$ cat config.mk
export PLATFORM = asap7
export DESIGN_NAME = fifo_wr_arbiter
export DESIGN_NICKNAME = d
export VERILOG_FILES = /design/src/rtl/fifo_arb_pkg.sv /design/src/rtl/rr_pick.sv /design/src/rtl/fifo_wr_arbiter.sv
export SDC_FILE = /design/constraint.sdc
export NUM_CORES = 1
export LEC_CHECK = 0
export BUFFER_PORTS_ARGS = -buffer_cell BUFx2_ASAP7_75t_R
export CAP_MARGIN = 20
export CORE_MARGIN = 1.2
export CORE_UTILIZATION = 50
export CORNER = TC
export DETAILED_ROUTE_END_ITERATION = 12
export GPL_TIMING_DRIVEN = 1
export PLACE_DENSITY = 0.87
export SLEW_MARGIN = 5
export SYNTH_ARGS = -nofsm -noshare
export SYNTH_HDL_FRONTEND = slang
export SYNTH_SLANG_ARGS = --single-unit
$ cat constraint.sdc
# times in ps, capacitances in fF
create_clock -name clk -period 470 [get_ports clk]
set_clock_uncertainty 10 [all_clocks]
set_input_delay 94 -clock clk [delete_from_list [all_inputs] [get_ports clk]]
set_output_delay 94 -clock clk [all_outputs]
set_load 2 [all_outputs]
$ cat src/rtl/fifo_arb_pkg.sv
// Shared definitions for the FIFO write-side blocks: FSM state encoding and
// index-width helpers.
package fifo_arb_pkg;

  typedef enum logic {
    ST_IDLE  = 1'b0,
    ST_BURST = 1'b1
  } arb_state_t;

  // Width needed to index n items; never narrower than one bit.
  function automatic int unsigned idx_width(input int unsigned n);
    return (n <= 1) ? 1 : $clog2(n);
  endfunction

endpackage

$ cat src/rtl/rr_pick.sv
// Combinational round-robin picker: first set request after i_last_owner,
// searching upward with wrap-around.
module rr_pick
  import fifo_arb_pkg::*;
#(
  parameter int unsigned NUM_REQ = 4,
  parameter int unsigned OWN_W   = idx_width(NUM_REQ)
) (
  input  logic [NUM_REQ-1:0] i_req,
  input  logic [OWN_W-1:0]   i_last_owner,
  output logic [OWN_W-1:0]   o_winner,
  output logic               o_any
);

  function automatic logic [OWN_W-1:0] wrap_idx(input logic [OWN_W-1:0] base,
                                                input int unsigned       off);
    int unsigned sum;
    sum = (32'(base) + off) % NUM_REQ;
    return OWN_W'(sum);
  endfunction

  always_comb begin
    o_winner = '0;
    o_any    = 1'b0;
    for (int unsigned k = 1; k <= NUM_REQ; k++) begin
      if (!o_any && i_req[wrap_idx(i_last_owner, k)]) begin
        o_winner = wrap_idx(i_last_owner, k);
        o_any    = 1'b1;
      end
    end
  end

endmodule

$ cat src/rtl/fifo_wr_arbiter.sv
// Round-robin arbiter sharing the async FIFO write port among NUM_REQ
// producers; grants one burst at a time, capped at MAX_BURST words.
module fifo_wr_arbiter
  import fifo_arb_pkg::*;
#(
  parameter  int unsigned NUM_REQ    = 4,
  parameter  int unsigned DATA_WIDTH = 8,
  parameter  int unsigned MAX_BURST  = 4,
  localparam int unsigned OWN_W      = idx_width(NUM_REQ)
) (
  input  logic                          clk,
  input  logic                          rst_n,
  input  logic [NUM_REQ-1:0]            req_valid,
  input  logic [NUM_REQ*DATA_WIDTH-1:0] req_data,
  input  logic [NUM_REQ-1:0]            req_last,
  output logic [NUM_REQ-1:0]            req_ready,
  input  logic                          full,
  output logic                          w_en,
  output logic [DATA_WIDTH-1:0]         data_in,
  output logic                          busy,
  output logic [OWN_W-1:0]              owner
);

  localparam int unsigned CNT_W = idx_width(MAX_BURST);

  arb_state_t       r_state;
  logic [OWN_W-1:0] r_owner;
  logic [OWN_W-1:0] r_last_owner;
  logic [CNT_W-1:0] r_beat_cnt;
  logic             r_busy;

  logic [DATA_WIDTH-1:0] w_word [NUM_REQ];
  logic [OWN_W-1:0]      w_winner;
  logic                  w_any;
  logic                  w_accept;
  logic                  w_burst_end;

  for (genvar g = 0; g < NUM_REQ; g++) begin : g_unpack
    assign w_word[g] = req_data[g*DATA_WIDTH +: DATA_WIDTH];
  end

  rr_pick #(
    .NUM_REQ (NUM_REQ),
    .OWN_W   (OWN_W)
  ) u_rr_pick (
    .i_req        (req_valid),
    .i_last_owner (r_last_owner),
    .o_winner     (w_winner),
    .o_any        (w_any)
  );

  // Reset gates the write so an aborted burst never writes in the reset cycle.
  assign w_accept    = rst_n & (r_state == ST_BURST) & req_valid[r_owner] & ~full;
  assign w_burst_end = req_last[r_owner] | (r_beat_cnt == CNT_W'(MAX_BURST - 1));

  always_comb begin
    w_en      = w_accept;
    req_ready = '0;
    data_in   = '0;
    if (w_accept) begin
      req_ready[r_owner] = 1'b1;
      data_in            = w_word[r_owner];
    end
  end

  always_ff @(posedge clk) begin
    if (!rst_n) begin
      r_state      <= ST_IDLE;
      r_owner      <= '0;
      r_last_owner <= OWN_W'(NUM_REQ - 1);
      r_beat_cnt   <= '0;
      r_busy       <= 1'b0;
    end else begin
      case (r_state)
        ST_IDLE: begin
          if (w_any) begin
            r_owner    <= w_winner;
            r_beat_cnt <= '0;
            r_state    <= ST_BURST;
            r_busy     <= 1'b1;
          end
        end
        ST_BURST: begin
          if (w_accept) begin
            if (w_burst_end) begin
              r_last_owner <= r_owner;
              r_beat_cnt   <= '0;
              r_state      <= ST_IDLE;
              r_busy       <= 1'b0;
            end else begin
              r_beat_cnt <= r_beat_cnt + CNT_W'(1);
            end
          end
        end
        default: begin
          r_state <= ST_IDLE;
          r_busy  <= 1'b0;
        end
      endcase
    end
  end

  assign busy  = r_busy;
  assign owner = r_owner;

endmodule

==> metrics.md, run 1 <==
| Metric | Value |
|---|---|
| Top-count cell post-synth | AO21x1 |
| Worst skew pair latency | about 36 ps |
| Util after Layout | 70.43% |
| RSZ-0062 raised after global routing | no |
| Dominant synthesized flop cell | DFFHQNx1 |
| Initial Utilization | 52.03% |
| Crit path max fanout | 20 |
| Hold crit path type | flip-flop to flip-flop |
| CTS tree | done |
| Number of global-route vias before repair | 1472 |
| DP Area | 18.71 sq um |
| Worst reg-to-reg path cell count | 7 |
| H-tree Lvls | 1 |
| Synthesized cell area | 13.98 sq um |
| Violation count after the first detailed-route iteration | 37 |
| Synth cell count leaders | AO21x1, AND2x2, INVx1 |
| Max-slew headroom at the worst pin | ~58% |
| Final min period | between 400 and 500 ps |
| All-layer global routing usage | 7.935% |
| Post-synthesis register bit count | 8 |
| Hold_sp | busy |
| Worst Path Required | 366 ps |
| Post-CTS Setup Inserts | 0 |
| CTS Buffer Depth | 2 |
| Routed wl M4 | 41 microns |
| Synth top area cells | DFFHQNx1, AO21x1, OA211x2, AND2x2, OR2x2 |
| Final slew viol count | 0 |
| Setup TNS | 0 ps |
| Seq/Total Area, Yosys | 16.68% |
| Rows | 19 |
| Endpoints failing hold | 0 |
| Mean post-synth cell area | about 0.10 sq um |
| CTS clock-pin slew for the worst setup and hold paths | 15 ps |
| Max VDD drop | 2776 uV |
| Gr ovfl total | 0 |
| Cells after synthesis | 135 |
| WS Path Type | flip-flop to primary output |
| Area of the multi-input gates | 9.973 sq um |
| Final GP Congestion | 0.5623 |
| Top-area cell type share of the netlist area | 16.68% |
| Die width | 7.688 microns |
| Largest net degree at the start of global routing | 21 |
| Fill cells | 169 |
| Drt first pass iters | 2 |
| WL M2 | 114 microns |
| Fmax | between 2000 and 2500 MHz |
| First-pass GRT wire length | between 600 and 700 microns |
| Register-to-Register Setup Slack | 127 ps |
| CP Capture Type | primary output |
| Reg2reg start | owner[0] |
| YS warnings | 1 |
| Endpoints failing setup | 0 |
| Power density over the cells | ~3800 nW/um^2 |
| Final nets | roughly 240 |
| P&R area growth vs syn | 35.35% |
| Port Buffers | 58 |
| Area occupied by registers | approximately 2.3 sq um |
| FFs w/ async S/R, synth | 0% |
| Routed len/inst | between 1.5 and 2 microns |
| Total die area | 59.11 sq um |
| HPWL after DPL | 318.9 microns |
| M3 wire length | 186 microns |
| Final wirelength | 383 microns |
| MaxCap Viol Count | 0 |
| Worst-Margin Slew | around 130 ps |
| Final instance area | 18.92 sq um |
| Final ANT Viol Nets | 0 |
| Share of layout cells above drive strength 1 | 58.95% |
| Diode count | 0 |
| Outcome | finished clean |
| Min-Delay Path Depth | 3 |
| Core area | about 27 sq um |
| Cts hold-fix bufs | 0 |
| Post-synth cell types | 22 |
| Static Leak | 17.02 nW |
| Final period utilization | a little over nine tenths |
| WHS Endpoint | busy |
| Total number of vias | 1459 |
| WP data arrival | 344 ps |
| Reg2reg end | r_beat_cnt[1] |
| Die Ht | 7.688 microns |
| Clock Tree Root | BUFx2 |
| Total power | just over 0.07 mW |
| Vias/cell | 6.399 |
| Synth Net Count | roughly 180 |
| Yosys top cell by area | DFFHQNx1 |
| Startpoint types | flip-flop |
| Post-CTS Resized | 0 |
| I/O Pins | 59 |
| Sink Count | 8 |
| Cts bufs inserted | 3 |
| DRC Markers | 0 |
[through the flow]
| step | hold WS [ps] | std cells | setup WS, ps |
|---|---|---|---|
| after floorplan | 69.16 | 135 | 115.4 |
| after global placement | 72.35 | 225 | 72.03 |
| after detailed placement | 73.27 | 225 | 65.00 |
| after CTS | 73.45 | 228 | 24.18 |
| after global routing | 75.95 | 228 | 9.132 |
| final | 72.84 | 228 | 21.75 |
[layout make-up]
class                           instances  area share, %
Clock buffer                            3          1.156
Inverter                               16          4.237
Multi-Input combinational cell        102          52.70
Sequential cell                         8          12.33
Tap cell                               38          5.855
Timing Repair Buffer                   61          23.73
[state kept, by name, indices dropped and copies added, names as in the netlist]
| signal | flops |
|---|---|
| r_last_owner | 2 |
| r_state | 1 |
| owner | 2 |
| r_beat_cnt | 2 |
| busy | 1 |
[worst max-delay path: stages (launching register included)]
cell	delay, ps
DFFHQNx1	98
INVx1	82
AO21x1	43
OR2x2	23
OA211x2	34
BUFx2	23
[worst max-delay path by stage]
stage / from / to / slack [ps] / cells past startpoint
after floorplan: rst_n / data_in[0] / 115 / 7
after global placement: owner[1] / data_in[2] / 72 / 5
after detailed placement: owner[1] / data_in[4] / 65 / 5
after CTS: owner[1] / data_in[4] / 24 / 5
after global routing: owner[1] / data_in[4] / 9 / 5
final: owner[1] / data_in[4] / 22 / 5
[cells by family after synthesis]
kind of cell	count (synthesis)	synth area share [%]
simple gates	52	33.68
compound gates	50	37.64
buf+inv	25	11.99
flops	8	16.68
[per-layer routing]
metal	global-route usage, %	share of wire [%]	vias to the layer above
M6	0	0	0
M2	14.04	30	710
M1	-	-	588
M7	0	0	-
M3	16.51	49	115
M4	2.825	11	46
M5	5.362	10	0
[layout by cell type, fill, tap and decap left out]
master,count
INVx1,15
OR2x2,9
AND4x1,1
AOI221x1,1
OR3x1,7
AO22x1,1
NAND2x1,8
BUFx3,3
OAI21x1,4
OR4x1,2
AND5x1,4
AND3x1,3
BUFx2,61
OA211x2,14
AO221x1,1
NOR2x1,1
AND2x2,17
OA22x2,1
DFFHQNx1,8
AO21x1,22
INVx8,1
OA21x2,6
[power by group]
part	total [mW]	switching (mW)	leakage, nW	internal (mW)
registers	0.0238	0.00203	1.78	0.0217
logic	0.0362	0.0159	15.0	0.0203
clock network	0.0127	0.00623	0.205	0.00651
total	0.0727	0.0241	17.0	0.0486
(Power assumes the default switching activity.)
==> run 2, diff against run 1 <==
--- a/config.mk
+++ b/config.mk
@@ -5,14 +5,15 @@
 export SDC_FILE = /design/constraint.sdc
 export NUM_CORES = 1
 export LEC_CHECK = 0
+export ABC_AREA = 1
 export BUFFER_PORTS_ARGS = -buffer_cell BUFx2_ASAP7_75t_R
 export CAP_MARGIN = 20
 export CORE_MARGIN = 1.2
-export CORE_UTILIZATION = 50
+export CORE_UTILIZATION = 52
 export CORNER = TC
 export DETAILED_ROUTE_END_ITERATION = 12
 export GPL_TIMING_DRIVEN = 1
-export PLACE_DENSITY = 0.87
+export PLACE_DENSITY = 0.88
 export SLEW_MARGIN = 5
 export SYNTH_ARGS = -nofsm -noshare
 export SYNTH_HDL_FRONTEND = slang
==> run 2 against run 1 <==
Via count down 1.3%. Count of clock-buffer cells in the layout unchanged. Critical path depth increased by 1. Synthesized cell count is the same. Clock power up 3%. Critical path type unchanged. Combinational power is 10% higher.
==> metrics.md, run 2 <==
| Metric | Value |
|---|---|
| Outcome | finished clean |
| P&R area growth vs syn | 32.40% |
| Gr ovfl total | 0 |
| Final wirelength | 397 microns |
| Dpl ws | 69.92 ps |
| Placed Cells | 228 |
| Worst Path Required | around 370 ps |
| FFs w/ async S/R, synth | 0% |
| CTS clock-pin slew for the worst setup and hold paths | 15 ps |
| Final min period | 422.1 ps |
| Drt first pass iters | 4 |
| YS warnings | 1 |
| Largest net degree at the start of global routing | 18 |
| Yosys top cell by area | DFFHQNx1 |
| Final instance area | 20.67 sq um |
| Rows | 19 |
| Adder-Cell Fraction of Synth Area | 0% |
| Seq pwr share | 32.7% |
| Power density over the cells | around 3800 nW/um^2 |
| WS Path Type | flip-flop to primary output |
| Share of layout cells above drive strength 1 | between 50% and 60% |
| Internal Power | roughly 0.047 mW |
| Fill cells | ~160 |
| Core area | 27.70 sq um |
| Worst skew pair latency | ~37 ps |
| Routed len/inst | between 1.5 and 2 microns |
| Endpoints failing setup | 0 |
| Final std cells w/o fill | 231 |
| Net Sw Frac | 40.11% |
| XOR/XNOR share of the synthesized area | between 1 and 1.5% |
| Area occupied by registers | 2.333 sq um |
| Final period utilization | 89.80% |
| H-tree Lvls | 1 |
| Post-synthesis register bit count | 8 |
| Synth cell count leaders | NAND2x1, AO22x1, AOI21x1 |
| Top-count cell post-synth | NAND2x1 |
| Synth top area cells | DFFHQNx1, AO22x1, NAND2x1, AOI21x1, OAI21x1 |
| Seq/Total Area, Yosys | 14.94% |
| Mean post-synth cell area | 0.1157 sq um |
| Die width | 7.879 microns |
| Commonest non-fill, non-tap cell in the layout | BUFx2 |
| I/O Pins | between 50 and 60 |
| Startpoint types | flip-flop |
| CTS Buffer Depth | 2 |
| Max VDD drop | about 1700 uV |
| Vias/cell | 6.234 |
| Main combinational cell family by area after synthesis | compound AO/OA/AOI/OAI gates |
| Max-slew headroom at the worst pin | 60.66% |
| RSZ-0062 raised after global routing | no |
| Switching pwr | 0.03161 mW |
| Violation count after the first detailed-route iteration | 25 |
| Post-synth cell types | 27 |
| DP Area | 20.46 sq um |
| Top-area cell type share of the netlist area | 14.94% |
| Simple-Gate Fraction of Synth Area | between 30% and 40% |
| Synthesized cell area | 15.62 sq um |
| Diode count | 0 |
| Setup TNS | 0 ps |
| All-layer global routing usage | roughly 8.0% |
| Dominant synthesized flop cell | DFFHQNx1 |
| Endpoints failing hold | 0 |
| Cts hold-fix bufs | 0 |
| CTS tree | done |
| Post-CTS Resized | 0 |
| Initial Utilization | 56.37% |
| Final slew viol count | 0 |
| Fmax | 2369 MHz |
| Crit path max fanout | 17 |
| MaxCap Viol Count | 0 |
| WP data arrival | 318 ps |
| Commonest non-fill, non-tap cells in the layout | BUFx2, NAND2x1, AO22x1 |
| Post-synthesis compound-gate area fraction | about two fifths |
| Combinational share of power | 50.7% |
| Port Buffers | between 50 and 60 |
| Hold crit path type | flip-flop to flip-flop |
| Cells after synthesis | 135 |
| Total number of vias | ~1400 |
| Static Leak | 17.94 nW |
| CP Capture Type | primary output |
| Post-CTS Setup Inserts | 0 |
| Final nets | 238 |
| Cts bufs inserted | 3 |
| Final GP Congestion | 0.5413 |
| Final ANT Viol Nets | 0 |
| Worst-Margin Slew | about 130 ps |
| DRC Markers | 0 |
| Total power | 0.07880 mW |
| Synth Net Count | 178 |
| Sink Count | 8 |
| Clk network pwr share | 16.6% |
| Area of the multi-input gates | roughly 12 sq um |
| Die Ht | roughly 7.9 microns |
| Clock Tree Root | BUFx2 |
| HPWL after DPL | 348.2 microns |
| Number of global-route vias before repair | 1479 |
| Total die area | 62.08 sq um |
| Worst setup margin | between 40 and 50 ps |
| First-pass GRT wire length | 634 microns |
## run 2: cell types whose count changed after synthesis, moves of 8 or more
| cell | change |
|---|---|
| AND2x2 | -9 |
| AO21x1 | -17 |
| AO22x1 | +15 |
| AOI21x1 | +13 |
| NAND2x1 | +10 |
| NOR2x1 | +8 |
| OA211x2 | -14 |
## run 2: power by group through the flow
stage	registers (mW)	clock network, mW	logic [mW]
after floorplan	0.0248	0	0.0324
after global placement	0.0263	0	0.0391
after detailed placement	0.0264	0	0.0399
after CTS	0.0258	0.0133	0.0401
after global routing	0.0260	0.0140	0.0421
final	0.0258	0.0131	0.0399
## run 2: worst paths after layout
path	start	endpoint	slack, ps	cells past startpoint
max reg2reg	owner[0]	r_beat_cnt[1]	142	8
min	busy	busy	54	3
min reg2reg	busy	busy	54	3
max	owner[0]	req_ready[0]	48	6
## run 2: stage by stage
stage | hold slack [ps] | util (%)
finish | 54.17 | 74.63
global placement | 53.49 | 73.84
CTS | 54.89 | 74.63
global route | 60.07 | 74.63
detailed placement | 55.23 | 73.84
floorplan | 55.97 | -
## run 2: critical path, stage by stage (launching register included)
cell and delay, ps:
DFFHQNx1 95, INVx6 23, NAND2x1 11, AO21x1 24
AOI21x1 61, AND2x2 39, BUFx2 21
## run 2: logic make-up (layout without fill, tap and decap cells)
family	count (synthesis)	in the layout
AOI/OAI and AO/OA	54	54
and+or+nand+nor	52	52
buffers and inverters	20	78
DFF	8	8
xor gates and xnor gates	1	1
## run 2: layout make-up
cell class / instances / share of cell area, %
Sequential cell: 8 / 11.28
Clock buffer: 3 / 1.058
Timing Repair Buffer: 58 / 20.45
Tap cell: 38 / 5.360
Inverter: 17 / 4.795
Multi-Input combinational cell: 107 / 57.05
## run 2: routing by layer
metal | wire, microns | track usage (%) | part of all wire [%] | vias to the layer above
M3 | 168 | 15.20 | 42 | 111
M2 | 127 | 17.32 | 32 | 718
M1 | - | - | - | 578
M4 | 63 | 3.099 | 16 | 33
M5 | 36 | 3.814 | 9.1 | 0
M7 | 0 | 0 | 0 | -
M6 | 0 | 0 | 0 | 0
==> run 3, diff against run 2 <==
--- a/config.mk
+++ b/config.mk
@@ -8,9 +8,10 @@
 export ABC_AREA = 1
 export BUFFER_PORTS_ARGS = -buffer_cell BUFx2_ASAP7_75t_R
 export CAP_MARGIN = 20
-export CORE_MARGIN = 1.2
+export CORE_MARGIN = 3
 export CORE_UTILIZATION = 52
 export CORNER = TC
+export CTS_BUF_LIST = BUFx16f_ASAP7_75t_R
 export DETAILED_ROUTE_END_ITERATION = 12
 export GPL_TIMING_DRIVEN = 1
 export PLACE_DENSITY = 0.88
==> run 3 against run 2 <==
Total power rose by 53%. Via count rose by 1.7%. Final cell count did not move. Critical path depth did not move. Combinational power barely moved. Non-clock buffer count did not move. Die area rose by 110%. Register-to-register slack barely moved. Clock power rose to 4.1 times the previous value. Global-route usage fell by 3.5 points. Sequential share of layout area fell by 0.39 points. Critical endpoint is now data_in[6]. Largest power group is now clock. Highest routed layer unchanged.
==> metrics.md, run 3 (synthesized netlist as in run 2, its figures left out) <==
| Metric | Value |
|---|---|
| CP Capture Type | primary output |
| Final slew viol count | 0 |
| Violation count after the first detailed-route iteration | 11 |
| DRC Markers | 0 |
| Grt peak-use layer | M2 |
| Clock Tree Root | BUFx16f |
| Post-CTS Resized | 0 |
| Register-to-Register Setup Slack | 142 ps |
| Final GP Congestion | 0.4697 |
| Cts hold-fix bufs | 0 |
| CTS tree | done |
| Final wirelength | 507 microns |
| First-pass GRT wire length | 765 microns |
| CTS Buffer Depth | 2 |
| Final min period | 414.5 ps |
| Fmax | about 2400 MHz |
| Routed len/inst | 2.195 microns |
| I/O Pins | 59 |
| RSZ-0062 raised after global routing | no |
| Max-slew headroom at the worst pin | between 60 and 70% |
| Reg2reg end | r_beat_cnt[1] |
| Power density over the cells | ~5600 nW/um^2 |
| Share of layout cells above drive strength 1 | between 50% and 60% |
| Commonest non-fill, non-tap cells in the layout | BUFx2, NAND2x1, AO22x1 |
| Worst-Margin Slew | between 100 and 150 ps |
| Hold crit path type | flip-flop to flip-flop |
| MaxCap Viol Count | 0 |
| Sink Count | 8 |
| Setup TNS | 0 ps |
| All-layer global routing usage | 4.533% |
| HPWL after DPL | 440 microns |
| P&R area growth vs syn | 37.16% |
| Worst Setup SP | owner[0] |
| WS Path Type | flip-flop to primary output |
| Worst Path Required | 366 ps |
| Port Buffers | 58 |
| Total number of vias | 1465 |
| Number of global-route vias before repair | 1412 |
| WP data arrival | 311 ps |
| Die Ht | 11.48 microns |
| Placed Cells | about 230 |
| Hold slack final | 54.37 ps |
| M4 layer usage reported by global route | just under 3% |
| Commonest non-fill, non-tap cell in the layout | BUFx2 |
| Post-CTS Setup Inserts | 0 |
| Diode count | 0 |
| Worst skew pair latency | 34 ps |
| Grt M2 use | 9.271% |
| Reg2reg start | owner[0] |
| Util after Layout | about three quarters |
| Final std cells w/o fill | between 200 and 250 |
| Largest net degree at the start of global routing | 18 |
| Die width | 11.48 microns |
| Vias/cell | around 6.3 |
| Outcome | finished clean |
| Final ANT Viol Nets | 0 |
| Worst reg-to-reg path cell count | 8 |
| Max VDD drop | 4028 uV |
| Rows | 19 |
| Drt first pass iters | 2 |
| Static Leak | 19.27 nW |
| Total power | 0.1203 mW |
| Startpoint types | flip-flop |
| Gr ovfl total | 0 |
| CTS clock-pin slew for the worst setup and hold paths | 7 ps |
| Cts bufs inserted | 3 |
| Total die area | 131.8 sq um |
| Final nets | 238 |
| Endpoints failing setup | 0 |
| M3 GRT Util | around 7.5% |
| Crit path max fanout | 17 |
| Endpoints failing hold | 0 |
| Initial Utilization | 55.81% |
| Final period utilization | 88.19% |
| Core area | 27.98 sq um |
| Critical path endpoint | data_in[6] |
| H-tree Lvls | 1 |
==> run 3: cell count changes in the layout (fill, tap and decap cells not counted) <==
cell / change
BUFx2: -3
BUFx16f: +3
==> run 3: per-layer routing <==
layer / share of wire (%) / routed length [microns]
M2: 35 / 179
M3: 39 / 199
M4: 15 / 77
M5: 10 / 52
M6: 0 / 0
M7: 0 / 0
==> run 3: final cells by class <==
class | count | area, sq um
clock buffer | 3 | 0.9623
fill | 146 | 6.561
inverter | 17 | 0.9914
multi-input combinational | 107 | 11.80
sequential | 8 | 2.333
tap | 38 | 1.108
timing repair buffer | 58 | 4.228
==> run 3: worst min path at each step <==
stage,depth (start not counted),endpoint,slack (ps),from
floorplan,3,r_beat_cnt[1],56,r_beat_cnt[1]
global placement,3,busy,54,busy
detailed placement,3,busy,54,busy
CTS,3,busy,55,busy
global route,3,busy,58,busy
finish,3,busy,54,busy
==> run 3: per-stage QoR <==
step	setup WS, ps	instance area (sq um)
floorplan	125.6	15.62
global placement	76.76	20.46
detailed placement	71.71	20.46
CTS	56.66	21.42
global route	47.93	21.42
finish	55.49	21.42
==> run 3: power by group <==
part	switching, mW	leakage (nW)	internal [mW]
Sequential	0.00352	1.78	0.0225
Clock	0.0104	1.53	0.0439
Combinational	0.0215	16.0	0.0184
Total	0.0354	19.3	0.0849
==> run 3: worst max-delay path, stage by stage, from the launching register on <==
cell      delay, ps
DFFHQNx1         92
INVx6            23
NAND2x1          11
AO21x1           24
AOI21x1          61
OA21x2           39
BUFx2            23
